[src/rtl/screen_arb_pkg.sv]
// Shared types and sizing for the screen RAM arbiter.
package screen_arb_pkg;

    localparam int SCREEN_WORDS = 8192;
    localparam int DEF_ADDR_W   = 13;
    localparam int DEF_DATA_W   = 16;

    typedef enum logic [1:0] {
        IDLE         = 2'd0,
        WRITE        = 2'd1,
        READ_WAIT    = 2'd2,
        READ_CAPTURE = 2'd3
    } arb_state_e;

    typedef enum logic {
        OWN_VGA = 1'b0,
        OWN_CPU = 1'b1
    } owner_e;

endpackage

[src/rtl/screen_ram_arbiter_sat_counter.sv]
// Saturating up-counter with synchronous clear; clear wins over increment.
module sat_counter #(
    parameter int WIDTH = 4,
    parameter int LIMIT = 15
) (
    input  logic             clk,
    input  logic             rst_n,
    input  logic             inc_i,
    input  logic             clr_i,
    output logic [WIDTH-1:0] count_o
);
    localparam logic [WIDTH-1:0] LIMIT_V = WIDTH'(LIMIT);

    logic [WIDTH-1:0] count_q;
    logic [WIDTH-1:0] count_d;

    always_comb begin
        count_d = count_q;
        if (clr_i) begin
            count_d = '0;
        end else if (inc_i && (count_q < LIMIT_V)) begin
            count_d = count_q + 1'b1;
        end
    end

    always_ff @(posedge clk or negedge rst_n) begin
        if (!rst_n) begin
            count_q <= '0;
        end else begin
            count_q <= count_d;
        end
    end

    assign count_o = count_q;

endmodule

[src/rtl/screen_ram_arbiter.sv]
// Shares the single-port screen RAM between the VGA word fetch and the CPU port.
// Define SCREEN_ARB_PERF_EN to add the conflict_count performance counter.
module screen_ram_arbiter
    import screen_arb_pkg::*;
#(
    parameter int STARVE_LIMIT = 4,
    parameter int ADDR_W       = DEF_ADDR_W,
    parameter int DATA_W       = DEF_DATA_W
) (
    input  logic              clk,
    input  logic              rst_n,
    input  logic [ADDR_W-1:0] vga_addr,
    output logic [DATA_W-1:0] vga_data,
    output logic              vga_valid,
    input  logic              cpu_req,
    input  logic              cpu_we,
    input  logic [ADDR_W-1:0] cpu_addr,
    input  logic [DATA_W-1:0] cpu_wdata,
    output logic              cpu_ack,
    output logic [DATA_W-1:0] cpu_rdata,
    output logic [ADDR_W-1:0] ram_addr,
    output logic              ram_we,
    output logic [DATA_W-1:0] ram_wdata,
    input  logic [DATA_W-1:0] ram_rdata
`ifdef SCREEN_ARB_PERF_EN
    ,
    output logic [15:0]       conflict_count
`endif
);
    localparam int STARVE_W = (STARVE_LIMIT < 1) ? 1 : $clog2(STARVE_LIMIT + 1);
    localparam logic [STARVE_W-1:0] STARVE_MAX = STARVE_W'(STARVE_LIMIT);

    arb_state_e        state_q, state_d;
    owner_e            owner_q, owner_d;
    logic [ADDR_W-1:0] ram_addr_q, ram_addr_d;
    logic              ram_we_q, ram_we_d;
    logic [DATA_W-1:0] ram_wdata_q, ram_wdata_d;
    logic [DATA_W-1:0] vga_data_q, vga_data_d;
    logic              vga_valid_q, vga_valid_d;
    logic [ADDR_W-1:0] vga_held_q, vga_held_d;
    logic              cpu_ack_q, cpu_ack_d;
    logic [DATA_W-1:0] cpu_rdata_q, cpu_rdata_d;

    logic [STARVE_W-1:0] starve_cnt;
    logic vga_pending, starve_hit, grant_vga, grant_cpu;

    assign vga_pending = !vga_valid_q || (vga_addr != vga_held_q);
    assign starve_hit  = (starve_cnt >= STARVE_MAX);
    assign grant_vga   = (state_q == IDLE) && vga_pending && !(cpu_req && starve_hit);
    assign grant_cpu   = (state_q == IDLE) && cpu_req && !grant_vga;

    always_comb begin
        state_d     = state_q;
        owner_d     = owner_q;
        ram_addr_d  = ram_addr_q;
        ram_we_d    = 1'b0;
        ram_wdata_d = ram_wdata_q;
        vga_data_d  = vga_data_q;
        vga_valid_d = vga_valid_q;
        vga_held_d  = vga_held_q;
        cpu_ack_d   = 1'b0;
        cpu_rdata_d = cpu_rdata_q;
        unique case (state_q)
            IDLE: begin
                if (grant_cpu) begin
                    owner_d    = OWN_CPU;
                    ram_addr_d = cpu_addr;
                    if (cpu_we) begin
                        ram_we_d    = 1'b1;
                        ram_wdata_d = cpu_wdata;
                        state_d     = WRITE;
                    end else begin
                        state_d = READ_WAIT;
                    end
                end else if (grant_vga) begin
                    owner_d    = OWN_VGA;
                    ram_addr_d = vga_addr;
                    state_d    = READ_WAIT;
                end
            end
            WRITE: begin
                cpu_ack_d = 1'b1;
                state_d   = IDLE;
                // Keep the held word coherent so no refetch is needed after a CPU write.
                if (vga_valid_q && (vga_held_q == ram_addr_q)) begin
                    vga_data_d = ram_wdata_q;
                end
            end
            READ_WAIT: begin
                state_d = READ_CAPTURE;
            end
            READ_CAPTURE: begin
                state_d = IDLE;
                if (owner_q == OWN_VGA) begin
                    vga_data_d  = ram_rdata;
                    vga_held_d  = ram_addr_q;
                    vga_valid_d = 1'b1;
                end else begin
                    cpu_rdata_d = ram_rdata;
                    cpu_ack_d   = 1'b1;
                end
            end
            default: state_d = IDLE;
        endcase
    end

    always_ff @(posedge clk or negedge rst_n) begin
        if (!rst_n) begin
            state_q     <= IDLE;
            owner_q     <= OWN_VGA;
            ram_addr_q  <= '0;
            ram_we_q    <= 1'b0;
            ram_wdata_q <= '0;
            vga_data_q  <= '0;
            vga_valid_q <= 1'b0;
            vga_held_q  <= '0;
            cpu_ack_q   <= 1'b0;
            cpu_rdata_q <= '0;
        end else begin
            state_q     <= state_d;
            owner_q     <= owner_d;
            ram_addr_q  <= ram_addr_d;
            ram_we_q    <= ram_we_d;
            ram_wdata_q <= ram_wdata_d;
            vga_data_q  <= vga_data_d;
            vga_valid_q <= vga_valid_d;
            vga_held_q  <= vga_held_d;
            cpu_ack_q   <= cpu_ack_d;
            cpu_rdata_q <= cpu_rdata_d;
        end
    end

    // A waiting CPU request counts each loss to VGA; any CPU grant clears it.
    sat_counter #(
        .WIDTH (STARVE_W),
        .LIMIT (STARVE_LIMIT)
    ) u_starve_cnt (
        .clk     (clk),
        .rst_n   (rst_n),
        .inc_i   (grant_vga && cpu_req),
        .clr_i   (grant_cpu),
        .count_o (starve_cnt)
    );

`ifdef SCREEN_ARB_PERF_EN
    sat_counter #(
        .WIDTH (16),
        .LIMIT (16'hFFFF)
    ) u_conflict_cnt (
        .clk     (clk),
        .rst_n   (rst_n),
        .inc_i   ((state_q == IDLE) && cpu_req && vga_pending),
        .clr_i   (1'b0),
        .count_o (conflict_count)
    );
`endif

    assign vga_data  = vga_data_q;
    assign vga_valid = vga_valid_q;
    assign cpu_ack   = cpu_ack_q;
    assign cpu_rdata = cpu_rdata_q;
    assign ram_addr  = ram_addr_q;
    assign ram_we    = ram_we_q;
    assign ram_wdata = ram_wdata_q;

endmodule

[config.mk]
export PLATFORM = asap7
export DESIGN_NAME = screen_ram_arbiter
export DESIGN_NICKNAME = d
export VERILOG_FILES = /design/src/rtl/screen_arb_pkg.sv /design/src/rtl/screen_ram_arbiter_sat_counter.sv /design/src/rtl/screen_ram_arbiter.sv
export SDC_FILE = /design/constraint.sdc
export NUM_CORES = 1
export LEC_CHECK = 0
export ABC_AREA = 1
export ABC_CLOCK_PERIOD_IN_PS = 705
export BUFFER_PORTS_ARGS = -buffer_cell BUFx2_ASAP7_75t_R
export CORE_MARGIN = 2.5
export CORE_UTILIZATION = 55
export CORNER = WC
export DETAILED_ROUTE_END_ITERATION = 10
export PLACE_DENSITY = 0.92
export SYNTH_ARGS = -nofsm -noshare
export SYNTH_HDL_FRONTEND = slang
export SYNTH_SLANG_ARGS = --single-unit
[constraint.sdc]
# times in ps, capacitances in fF
create_clock -name clk -period 705 [get_ports clk]
set_clock_uncertainty 15 [all_clocks]
set_input_delay 141 -clock clk [delete_from_list [all_inputs] [get_ports clk]]
set_output_delay 141 -clock clk [all_outputs]
set_load 10 [all_outputs]
==> impl_metrics.env, run 1 <==
export IMPL_status="finished clean"
export IMPL_cp_slowest_cell="DFFASRHQNx1"
export IMPL_place_gp_congestion=0.5493
export IMPL_whs_ps=56.33
export IMPL_yosysWarnings=1
export IMPL_tns_ps=0
export IMPL_p_comb_share_pct=62.8
export IMPL_grt_max_degree=49
export IMPL_p_sw_share_pct=53.30
export IMPL_end_kind="register"
export IMPL_netSwitchingPower_uw=406.8
export IMPL_cts_buffers=9
export IMPL_die_w_um=16.68
export IMPL_worstPathRequired_ps=754
export IMPL_postCtsSetupBuffers=0
export IMPL_grt_pass1_wl_mm=2.621
export IMPL_start_util_pct=56.95
export IMPL_clock_latency_ps=94
export IMPL_r2r_end="ram_wdata[8]"
export IMPL_vias=5235
export IMPL_wirelength_m2_um=554
export IMPL_drt_pass1_iter_count=3
export IMPL_grt_remaining_overflow=0
export IMPL_start_kind="register"
export IMPL_drc=0
export IMPL_layout_drive_gt1_share_pct=27.98
export IMPL_yosysSeqAreaShare_pct=41.96
export IMPL_grt_pass1_vias=4982
export IMPL_ys_seq_elements=83
export IMPL_clock_sinks=83
export IMPL_rsz0062_at_grt="no"
export IMPL_setup_viol=0
export IMPL_final_max_slew_viol_count=0
export IMPL_r2r_setup_slack_ps=178
export IMPL_grt_use_total_pct=7.329
export IMPL_synthDistinctLibCells=35
export IMPL_critPathMaxFanout=20
export IMPL_cts_max_level=3
export IMPL_wl_m3_um=790
export IMPL_max_freq_ghz=1.899
export IMPL_p_int_uw=355.7
export IMPL_die_y_um=16.68
export IMPL_clkPwrFrac_pct=8.7
export IMPL_finalPower_uw=763.3
export IMPL_drt_initial_drc_count=150
export IMPL_fp_coreArea_um2=131.7
export IMPL_post_route_period_util_pct=74.70
export IMPL_leakage_nw=765.7
export IMPL_path_class="register to register"
export IMPL_insertedDiodeCount=0
export IMPL_ctsLongestPathBuffers=2
export IMPL_cp_top_family="simple AND/OR/NAND/NOR gates"
export IMPL_cap_violations=0
export IMPL_wl_per_cell_um=2.064
export IMPL_p_per_area_mw_per_mm2=8486
export IMPL_wl_m4_um=241
export IMPL_tightest_slew_ps=214.0
export IMPL_path_buf_inv=0
export IMPL_cts_resized=0
export IMPL_place_ws_ps=141.6
export IMPL_portBuffers=125
export IMPL_slowest_delay_ps=136
export IMPL_cp_arrival_ps=576
export IMPL_boundaryPins=126
export IMPL_hold_viol_final=0
export IMPL_cts_root_buffer="BUFx4"
export IMPL_crit_chain="XOR2x1, NAND2x1, NOR2x1, NAND2x1, OAI21x1, NAND2x2, OAI21x1, NAND2x2"
export IMPL_finalWorstSetupSlack_ps=178.4
export IMPL_ant_nets=0
export IMPL_vdd_drop_max_mv=3.127
export IMPL_worstHoldPathType="input pin to asynchronous set/reset pin"
export IMPL_syn_area_um2=74.99
export IMPL_tritoncts="done"
export IMPL_r2r_start="vga_held_q[5]"
export IMPL_clk_pin_slew_ps=39
export IMPL_pwr_share_seq_pct=28.6
export IMPL_hold_buffers=0
export IMPL_rr_worst_depth=8
export IMPL_viasPerCell=6.439
export IMPL_dpl_hpwl_mm=1.377
export IMPL_fin_crit_ps=526.6
export IMPL_nets=787
export IMPL_area_delta_synth_final_pct=19.95
export IMPL_synthCells=523
export IMPL_routed_wl_mm=1.678
export IMPL_die_area_um2=278.1
export IMPL_dp_cells=798
export IMPL_fin_cells=813
export IMPL_fp_row_count=42
export IMPL_relSlewSlack_pct=33.12
export IMPL_avgSynthCellArea_um2=0.1434
routing by layer:
| metal | GRT usage (%) | up-vias |
|---|---|---|
| M7 | 0 | - |
| M6 | 0 | 0 |
| M5 | 2.723 | 2 |
| M4 | 4.031 | 73 |
| M3 | 14.34 | 351 |
| M2 | 14.84 | 2839 |
| M1 | - | 1970 |
cells in the final DEF, fill, tap and decap left out, types with 3 or more instances in the layout:
cell type and instances:
OAI22x1 3, INVx2 6, DFFASRHQNx1 83, AO21x1 42, NOR2x1 43, TIEHIx1 83, OA21x2 6, NAND2x1 64
AOI22x1 7, BUFx2 132, OAI21x1 38, BUFx4 9, AND2x2 6, XOR2x2 5, NAND2x2 15, BUFx3 3
AND3x1 20, INVx1 78, XNOR2x2 7, NOR2x2 3, NAND3x1 53
power by group through the flow:
| stage | sequential [mW] | combinational (mW) | clock [mW] |
|---|---|---|---|
| final | 0.218 | 0.479 | 0.0663 |
| after global placement | 0.219 | 0.475 | 0 |
| after detailed placement | 0.221 | 0.481 | 0 |
| after floorplan | 0.213 | 0.417 | 0 |
| after CTS | 0.218 | 0.482 | 0.0666 |
| after global routing | 0.221 | 0.499 | 0.0703 |
cell type report:
| cell class | instances | area [um2] |
|---|---|---|
| Clock buffer | 12 | 1.371 |
| Clock inverter | 3 | 0.2624 |
| Fill cell | 637 | 41.71 |
| Inverter | 85 | 3.835 |
| Multi-Input combinational cell | 328 | 37.00 |
| Sequential cell | 83 | 31.46 |
| Tap cell | 84 | 2.449 |
| Tie cell | 83 | 3.630 |
| Timing Repair Buffer | 135 | 9.929 |
Yosys cell counts (all sizes together):
cell type   n  area [um2]
AND2        6      0.5249
AND3       22       2.158
AND4        2      0.2041
AO21       42       3.674
AO22        1      0.1312
AOI21       2      0.2333
AOI22       7       1.021
BUF        26       2.654
DFFASRHQN  83       31.46
INV        85       3.820
NAND2      79       7.786
NAND3      53       8.500
NOR2       46       4.199
NOR3        1      0.1604
OA21        6      0.6124
OA211       1      0.1166
OAI21      38       4.432
OAI22       3      0.4374
OR2         2      0.1750
OR3         1     0.08748
OR4         1      0.1021
TIEHI       1     0.04374
XNOR2       8       1.298
XOR2        7       1.152
worst register-to-register path, stage delays in order (launching register included):
cell and delay, ps:
DFFASRHQNx1 136, XOR2x1 56, NAND2x1 23, NOR2x1 21, NAND2x1 22, OAI21x1 46
NAND2x2 103, OAI21x1 48, NAND2x2 27
per-stage QoR:
| stage | cell area (um2) | utilization (%) |
|---|---|---|
| 5_1_grt | 89.94 | 68.32 |
| 3_3_place_gp | 88.31 | 67.08 |
| 6_report | 89.94 | 68.32 |
| 3_5_place_dp | 88.31 | 67.08 |
| 4_1_cts | 89.94 | 68.32 |
| 2_1_floorplan | 78.57 | - |
state kept, by name, indices dropped and copies added, names as in the netlist:
name,count
cpu_ack,1
cpu_rdata,16
owner_q,1
ram_addr,13
ram_wdata,16
ram_we,1
state_q,2
u_starve_cnt.count_o,3
vga_data,16
vga_held_q,13
vga_valid,1
cell families after synthesis:
| logic type | after synthesis | share of synthesized area (%) |
|---|---|---|
| other cells | 1 | 0.05833 |
| xor+xnor | 15 | 3.267 |
| compound gates | 100 | 14.21 |
| buf+inv | 111 | 8.633 |
| flops | 83 | 41.96 |
| simple gates | 213 | 31.87 |
how the worst max path moves through the flow:
stage                         endpoint  depth (start not counted)     startpoint
after global placement    ram_wdata[3]                          9    vga_addr[4]
after floorplan           vga_data[10]                          7   ram_addr[10]
final                     ram_wdata[8]                          8  vga_held_q[5]
after detailed placement  ram_wdata[4]                          9    vga_addr[4]
after CTS                 ram_wdata[9]                          8  vga_held_q[5]
after global routing      ram_wdata[9]                          8  vga_held_q[5]
(Power assumes the default switching activity.)
==> run 2: changes to the inputs <==
--- a/config.mk
+++ b/config.mk
@@ -5,14 +5,14 @@
 export SDC_FILE = /design/constraint.sdc
 export NUM_CORES = 1
 export LEC_CHECK = 0
-export ABC_AREA = 1
-export ABC_CLOCK_PERIOD_IN_PS = 705
+export ABC_AREA = 0
+export ABC_CLOCK_PERIOD_IN_PS = 460
 export BUFFER_PORTS_ARGS = -buffer_cell BUFx2_ASAP7_75t_R
 export CORE_MARGIN = 2.5
-export CORE_UTILIZATION = 55
+export CORE_UTILIZATION = 49
 export CORNER = WC
 export DETAILED_ROUTE_END_ITERATION = 10
-export PLACE_DENSITY = 0.92
+export PLACE_DENSITY = 0.89
 export SYNTH_ARGS = -nofsm -noshare
 export SYNTH_HDL_FRONTEND = slang
 export SYNTH_SLANG_ARGS = --single-unit
==> constraint.sdc (replaced) <==
# times in ps, capacitances in fF
create_clock -name clk -period 460 [get_ports clk]
set_clock_uncertainty 15 [all_clocks]
set_input_delay 92 -clock clk [delete_from_list [all_inputs] [get_ports clk]]
set_output_delay 92 -clock clk [all_outputs]
set_load 10 [all_outputs]
==> run 2 against run 1 <==
- the flow now finishes with violations (setup timing)
- power up 67%
- first-iteration DRC count down 27%
- non-clock buffer count up 44
- critical endpoint is now ram_wdata[7]
==> impl_metrics.env, run 2 <==
export IMPL_fp_coreArea_um2=124.3
export IMPL_async_reset_ff_share_pct=100.0
export IMPL_dpl_instance_area_um2=79.71
export IMPL_tritoncts="done"
export IMPL_r2r_setup_slack_ps=-31
export IMPL_multi_input_area_um2=27.25
export IMPL_avgSynthCellArea_um2=0.1425
export IMPL_yosys_top_cells_count="DFFASRHQNx1, INVx1, AO21x1"
export IMPL_cap_violations=0
export IMPL_whs_ps=1.098
export IMPL_wl_per_cell_um=2.121
export IMPL_dpl_hpwl_mm=1.271
export IMPL_violations="setup timing"
export IMPL_top_layer="M5"
export IMPL_wl_m3_um=796
export IMPL_end_kind="register"
export IMPL_yosysWarnings=1
export IMPL_die_w_um=16.31
export IMPL_clk_pin_slew_ps=37
export IMPL_finalPower_mw=1.271
export IMPL_relSlewSlack_pct=37.20
export IMPL_hold_buffers=0
export IMPL_dp_cells=746
export IMPL_yosys_area_share_simple_pct=15.16
export IMPL_grt_pass1_vias=4684
export IMPL_syn_area_um2=62.69
export IMPL_hold_viol_final=0
export IMPL_yosysSeqAreaShare_pct=50.19
export IMPL_synth_compound_area_share_pct=22.40
export IMPL_worstPathRequired_ps=532
export IMPL_fin_cells=775
export IMPL_utilization_pct=67.77
export IMPL_status="complete, but fails checks"
export IMPL_p_sw_share_pct=46.88
export IMPL_pwr_share_seq_pct=27.9
export IMPL_boundaryPins=126
export IMPL_cts_root_buffer="BUFx4"
export IMPL_area_delta_synth_final_pct=34.40
export IMPL_synth_comb_area_leader="compound AO/OA/AOI/OAI gates"
export IMPL_fin_area_um2=84.26
export IMPL_netSwitchingPower_uw=595.9
export IMPL_clock_latency_ps=93
export IMPL_synthCells=440
export IMPL_portBuffers=125
export IMPL_path_class="register to register"
export IMPL_drc=0
export IMPL_fillCellCount=588
export IMPL_leakage_nw=794.4
export IMPL_grt_remaining_overflow=0
export IMPL_clock_sinks=83
export IMPL_post_route_period_util_pct=106.6
export IMPL_wirelength_m2_um=488
export IMPL_ant_nets=0
export IMPL_synthDistinctLibCells=27
export IMPL_final_cell_mix="BUFx2, DFFASRHQNx1, TIEHIx1, INVx1, AO21x1"
export IMPL_vdd_drop_max_mv=9.423
export IMPL_ys_seq_elements=83
export IMPL_rr_worst_depth=8
export IMPL_finalWorstSetupSlack_ps=-30.54
export IMPL_place_ws_ps=-41.70
export IMPL_grt_pass1_wl_mm=2.480
export IMPL_clkPwrFrac_pct=8.2
export IMPL_place_gp_congestion=0.5544
export IMPL_p_comb_share_pct=63.9
export IMPL_crit_chain="BUFx3, OAI22x1, OR4x1, OR5x1, AO21x2, BUFx3, AND2x2, AO21x2"
export IMPL_cp_slowest_cell="DFFASRHQNx1"
export IMPL_setup_viol=48
export IMPL_worstHoldPathType="input pin to asynchronous set/reset pin"
export IMPL_cts_buffers=9
export IMPL_start_util_pct=50.42
export IMPL_synth_top_area_cell="DFFASRHQNx1"
export IMPL_synthAdderAreaFrac_pct=0
export IMPL_synth_xor_area_share_pct=3.860
export IMPL_grt_max_degree=41
export IMPL_drt_pass1_iter_count=4
export IMPL_final_common_cell="BUFx2"
export IMPL_critPathMaxFanout=5
export IMPL_vias=4969
export IMPL_tightest_slew_ps=201.0
export IMPL_final_max_slew_viol_count=0
export IMPL_ys_top_cells_by_area="DFFASRHQNx1, OA21x2, AO21x1"
export IMPL_layout_drive_gt1_share_pct=43.87
export IMPL_cts_max_level=3
export IMPL_viasPerCell=6.412
export IMPL_r2r_start="vga_held_q[6]"
export IMPL_die_area_um2=266.0
export IMPL_ys_flop_type="DFFASRHQNx1"
export IMPL_start_kind="register"
export IMPL_max_freq_ghz=2.039
export IMPL_yosysMostFrequentCell="DFFASRHQNx1"
export IMPL_ctsLongestPathBuffers=2
export IMPL_fin_crit_ps=490.5
export IMPL_grt_use_total_pct=7.312
export IMPL_routed_wl_mm=1.644
export IMPL_seqCellArea_um2=31.46
export IMPL_drt_initial_drc_count=109
export IMPL_slowest_delay_ps=108
export IMPL_p_int_uw=674.4
export IMPL_p_per_area_mw_per_mm2=15090
export IMPL_wl_m4_um=271
export IMPL_nets=751
export IMPL_r2r_end="ram_wdata[7]"
export IMPL_fp_row_count=41
export IMPL_cp_arrival_ps=563
export IMPL_synth_top_area_share_pct=50.19
export IMPL_die_y_um=16.31
export IMPL_tns_ps=-1027
export IMPL_insertedDiodeCount=0
export IMPL_rsz0062_at_grt="yes"
run 2: cells by family (layout without fill, tap and decap cells):
kind of cell | count (synthesis) | after routing
xor+xnor | 15 | 15
simple gates | 107 | 107
flops | 83 | 83
compound gates | 134 | 134
buf+inv | 100 | 271
other cells | 1 | 83
run 2: timing repair:
action,in CTS,in global routing
setup endpoints to repair,49,61
pin swaps,4,8
gates cloned,3,0
setup buffers,10,1
resized for setup,24,18
run 2: power groups by stage:
| stage | logic (mW) | clock network (mW) | registers [mW] |
|---|---|---|---|
| after global routing | 0.842 | 0.110 | 0.359 |
| after global placement | 0.761 | 0 | 0.351 |
| final | 0.813 | 0.104 | 0.354 |
| after detailed placement | 0.770 | 0 | 0.353 |
| after CTS | 0.798 | 0.105 | 0.350 |
| after floorplan | 0.620 | 0 | 0.349 |
run 2: worst max path at each step:
stage | start | endpoint
6_report | vga_held_q[6] | ram_wdata[7]
5_1_grt | vga_held_q[5] | ram_wdata[1]
4_1_cts | vga_held_q[8] | ram_wdata[4]
3_5_place_dp | vga_addr[8] | ram_addr[5]
3_3_place_gp | vga_addr[8] | ram_addr[5]
2_1_floorplan | vga_held_q[5] | ram_wdata[10]
run 2: metal layers:
metal	up-vias	GRT usage [%]
M3	427	15.07
M5	0	2.729
M6	0	0
M2	2635	13.69
M1	1828	-
M4	79	4.311
M7	-	0
run 2: worst max-delay path, delay by kind of cell, from the launching register on:
family                 cells  cell delay (ps)
AO/OA/AOI/OAI              3              115
flip-flops                 1              108
AND/OR/NAND/NOR            3              166
buffers and inverters      2               78
run 2: cell type report:
| class | instances | area share (%) |
|---|---|---|
| Clock buffer | 12 | 1.748 |
| Clock inverter | 3 | 0.2942 |
| Inverter | 77 | 4.136 |
| Multi-Input combinational cell | 256 | 32.34 |
| Sequential cell | 83 | 37.34 |
| Tap cell | 82 | 2.838 |
| Tie cell | 83 | 4.309 |
| Timing Repair Buffer | 179 | 16.99 |
==> run 3: changes to the inputs <==
--- a/config.mk
+++ b/config.mk
@@ -6,13 +6,13 @@
 export NUM_CORES = 1
 export LEC_CHECK = 0
 export ABC_AREA = 0
-export ABC_CLOCK_PERIOD_IN_PS = 460
+export ABC_CLOCK_PERIOD_IN_PS = 570
 export BUFFER_PORTS_ARGS = -buffer_cell BUFx2_ASAP7_75t_R
 export CORE_MARGIN = 2.5
-export CORE_UTILIZATION = 49
+export CORE_UTILIZATION = 55
 export CORNER = WC
 export DETAILED_ROUTE_END_ITERATION = 10
-export PLACE_DENSITY = 0.89
+export PLACE_DENSITY = 0.94
 export SYNTH_ARGS = -nofsm -noshare
 export SYNTH_HDL_FRONTEND = slang
 export SYNTH_SLANG_ARGS = --single-unit
==> constraint.sdc (replaced) <==
# times in ps, capacitances in fF
create_clock -name clk -period 570 [get_ports clk]
set_clock_uncertainty 15 [all_clocks]
set_input_delay 114 -clock clk [delete_from_list [all_inputs] [get_ports clk]]
set_output_delay 114 -clock clk [all_outputs]
set_load 10 [all_outputs]
==> run 3 against run 2 <==
- the run now ends clean
- die area fell by 7.6%
- clock power shrank 29%
- core utilization up 4.3 points
- non-clock buffer count fell by 39
- first-iteration DRC count is 39% higher
- count of clock-buffer cells in the layout did not move
- design area shrank 6.6%
- maximum frequency decreased by 8.6%
- largest cell class unchanged
==> impl_metrics.env, run 3 (synthesis gave the netlist of run 2 again) <==
export IMPL_setup_viol=0
export IMPL_grt_pass1_vias=4557
export IMPL_rr_worst_depth=7
export IMPL_path_buf_inv=1
export IMPL_startpoint="vga_held_q[12]"
export IMPL_grt_remaining_overflow=0
export IMPL_routed_wl_mm=1.609
export IMPL_ctsLongestPathBuffers=2
export IMPL_status="finished clean"
export IMPL_clk_pin_slew_ps=39
export IMPL_drc=0
export IMPL_drt_pass1_iter_count=4
export IMPL_cts_root_buffer="BUFx4"
export IMPL_tightest_slew_ps=237.3
export IMPL_final_cell_mix="BUFx2, DFFASRHQNx1, TIEHIx1, INVx1, AO21x1"
export IMPL_hold_viol_final=0
export IMPL_ant_nets=0
export IMPL_drt_initial_drc_count=151
export IMPL_place_gp_congestion=0.5945
export IMPL_fillCellCount=534
export IMPL_relSlewSlack_pct=25.85
export IMPL_grt_pass1_wl_mm=2.448
export IMPL_start_kind="register"
export IMPL_clock_sinks=83
export IMPL_wl_per_cell_um=2.201
export IMPL_layout_drive_gt1_share_pct=37.56
export IMPL_cp_arrival_ps=608
export IMPL_cts_resized=0
export IMPL_final_common_cell="BUFx2"
export IMPL_grt_use_total_pct=7.834
export IMPL_rsz0062_at_grt="no"
export IMPL_fin_cells=731
export IMPL_worstPathRequired_ps=642
export IMPL_multi_input_area_um2=25.97
export IMPL_fin_crit_ps=536.7
export IMPL_leakage_nw=686.6
export IMPL_hold_buffers=0
export IMPL_utilization_pct=72.07
export IMPL_dpl_hpwl_mm=1.287
export IMPL_critPathMaxFanout=11
export IMPL_die_area_um2=245.7
export IMPL_cap_violations=0
export IMPL_final_max_slew_viol_count=0
export IMPL_tns_ps=0
export IMPL_cp_slowest_cell="DFFASRHQNx1"
export IMPL_die_y_um=15.68
export IMPL_cp_depth=7
export IMPL_clock_latency_ps=94
export IMPL_crit_end="ram_wdata[1]"
export IMPL_nets=712
export IMPL_worstHoldPathType="input pin to register"
export IMPL_cts_max_level=3
export IMPL_dp_cells=715
export IMPL_r2r_end="ram_wdata[1]"
export IMPL_fp_coreArea_um2=109.1
export IMPL_end_kind="register"
export IMPL_vdd_drop_max_mv=6.523
export IMPL_insertedDiodeCount=0
export IMPL_viasPerCell=6.646
export IMPL_area_delta_synth_final_pct=25.47
export IMPL_portBuffers=125
export IMPL_seqCellArea_um2=31.46
export IMPL_path_class="register to register"
export IMPL_grt_max_degree=50
export IMPL_boundaryPins=126
export IMPL_dpl_instance_area_um2=77.20
export IMPL_fin_area_um2=78.66
export IMPL_start_util_pct=57.44
export IMPL_r2r_start="vga_held_q[12]"
export IMPL_r2r_setup_slack_ps=33
export IMPL_cp_common_cell="AO21x1"
export IMPL_slowest_delay_ps=127
export IMPL_cts_buffers=9
export IMPL_tritoncts="done"
export IMPL_post_route_period_util_pct=94.16
export IMPL_p_per_area_mw_per_mm2=12180
export IMPL_vias=4858
export IMPL_die_w_um=15.68
export IMPL_fp_row_count=38
export IMPL_crit_chain="AO21x1, OR4x1, OR5x1, AO21x2, BUFx2, AND2x2, AO21x1"
export IMPL_max_freq_ghz=1.863
export IMPL_postCtsSetupBuffers=0
export IMPL_cp_top_family="simple AND/OR/NAND/NOR gates"
==> run 3: changes by cell type in the layout (fill, tap and decap cells not counted), sizes merged <==
cell / delta
BUF: -39
INV: +1
==> run 3: through the flow <==
stage / worst slack [ps] / power [mW] / hold slack, ps
2_1_floorplan: 55.48 / 0.7771 / 64.90
3_3_place_gp: 35.20 / 0.8754 / 69.34
3_5_place_dp: 29.16 / 0.8870 / 68.45
4_1_cts: 35.79 / 0.9602 / 30.65
5_1_grt: 20.42 / 0.9895 / 25.42
6_report: 33.27 / 0.9578 / 32.39
==> run 3: layout make-up <==
type / count / area share [%]
Tie cell: 83 / 4.615
Tap cell: 76 / 2.817
Clock buffer: 12 / 1.446
Multi-Input combinational cell: 256 / 33.01
Clock inverter: 4 / 0.4078
Sequential cell: 83 / 40.00
Timing Repair Buffer: 140 / 13.38
Inverter: 77 / 4.319
==> run 3: routing by layer <==
metal | routed length (um) | up-vias | track usage [%]
M1 | - | 1751 | -
M2 | 468 | 2542 | 15.02
M3 | 761 | 455 | 15.43
M4 | 239 | 106 | 3.740
M5 | 139 | 4 | 4.339
M6 | 0 | 0 | 0
M7 | 0 | - | 0
==> run 3: worst min-delay path by stage <==
stage | startpoint | endpoint | slack [ps] | cells after the start
global placement | u_starve_cnt.count_o[2] | u_starve_cnt.count_o[2] | 69 | 1
finish | cpu_wdata[3] | ram_wdata[3] | 32 | 2
detailed placement | u_starve_cnt.count_o[2] | u_starve_cnt.count_o[2] | 68 | 1
floorplan | u_starve_cnt.count_o[2] | u_starve_cnt.count_o[2] | 65 | 1
global route | cpu_wdata[4] | ram_wdata[4] | 25 | 2
CTS | cpu_wdata[3] | ram_wdata[3] | 31 | 2
==> run 3: power breakdown <==
part / leakage (nW) / switching [mW] / internal [mW]
registers: 202 / 0.0586 / 0.231
clock network: 22.6 / 0.0451 / 0.0288
logic: 462 / 0.359 / 0.234
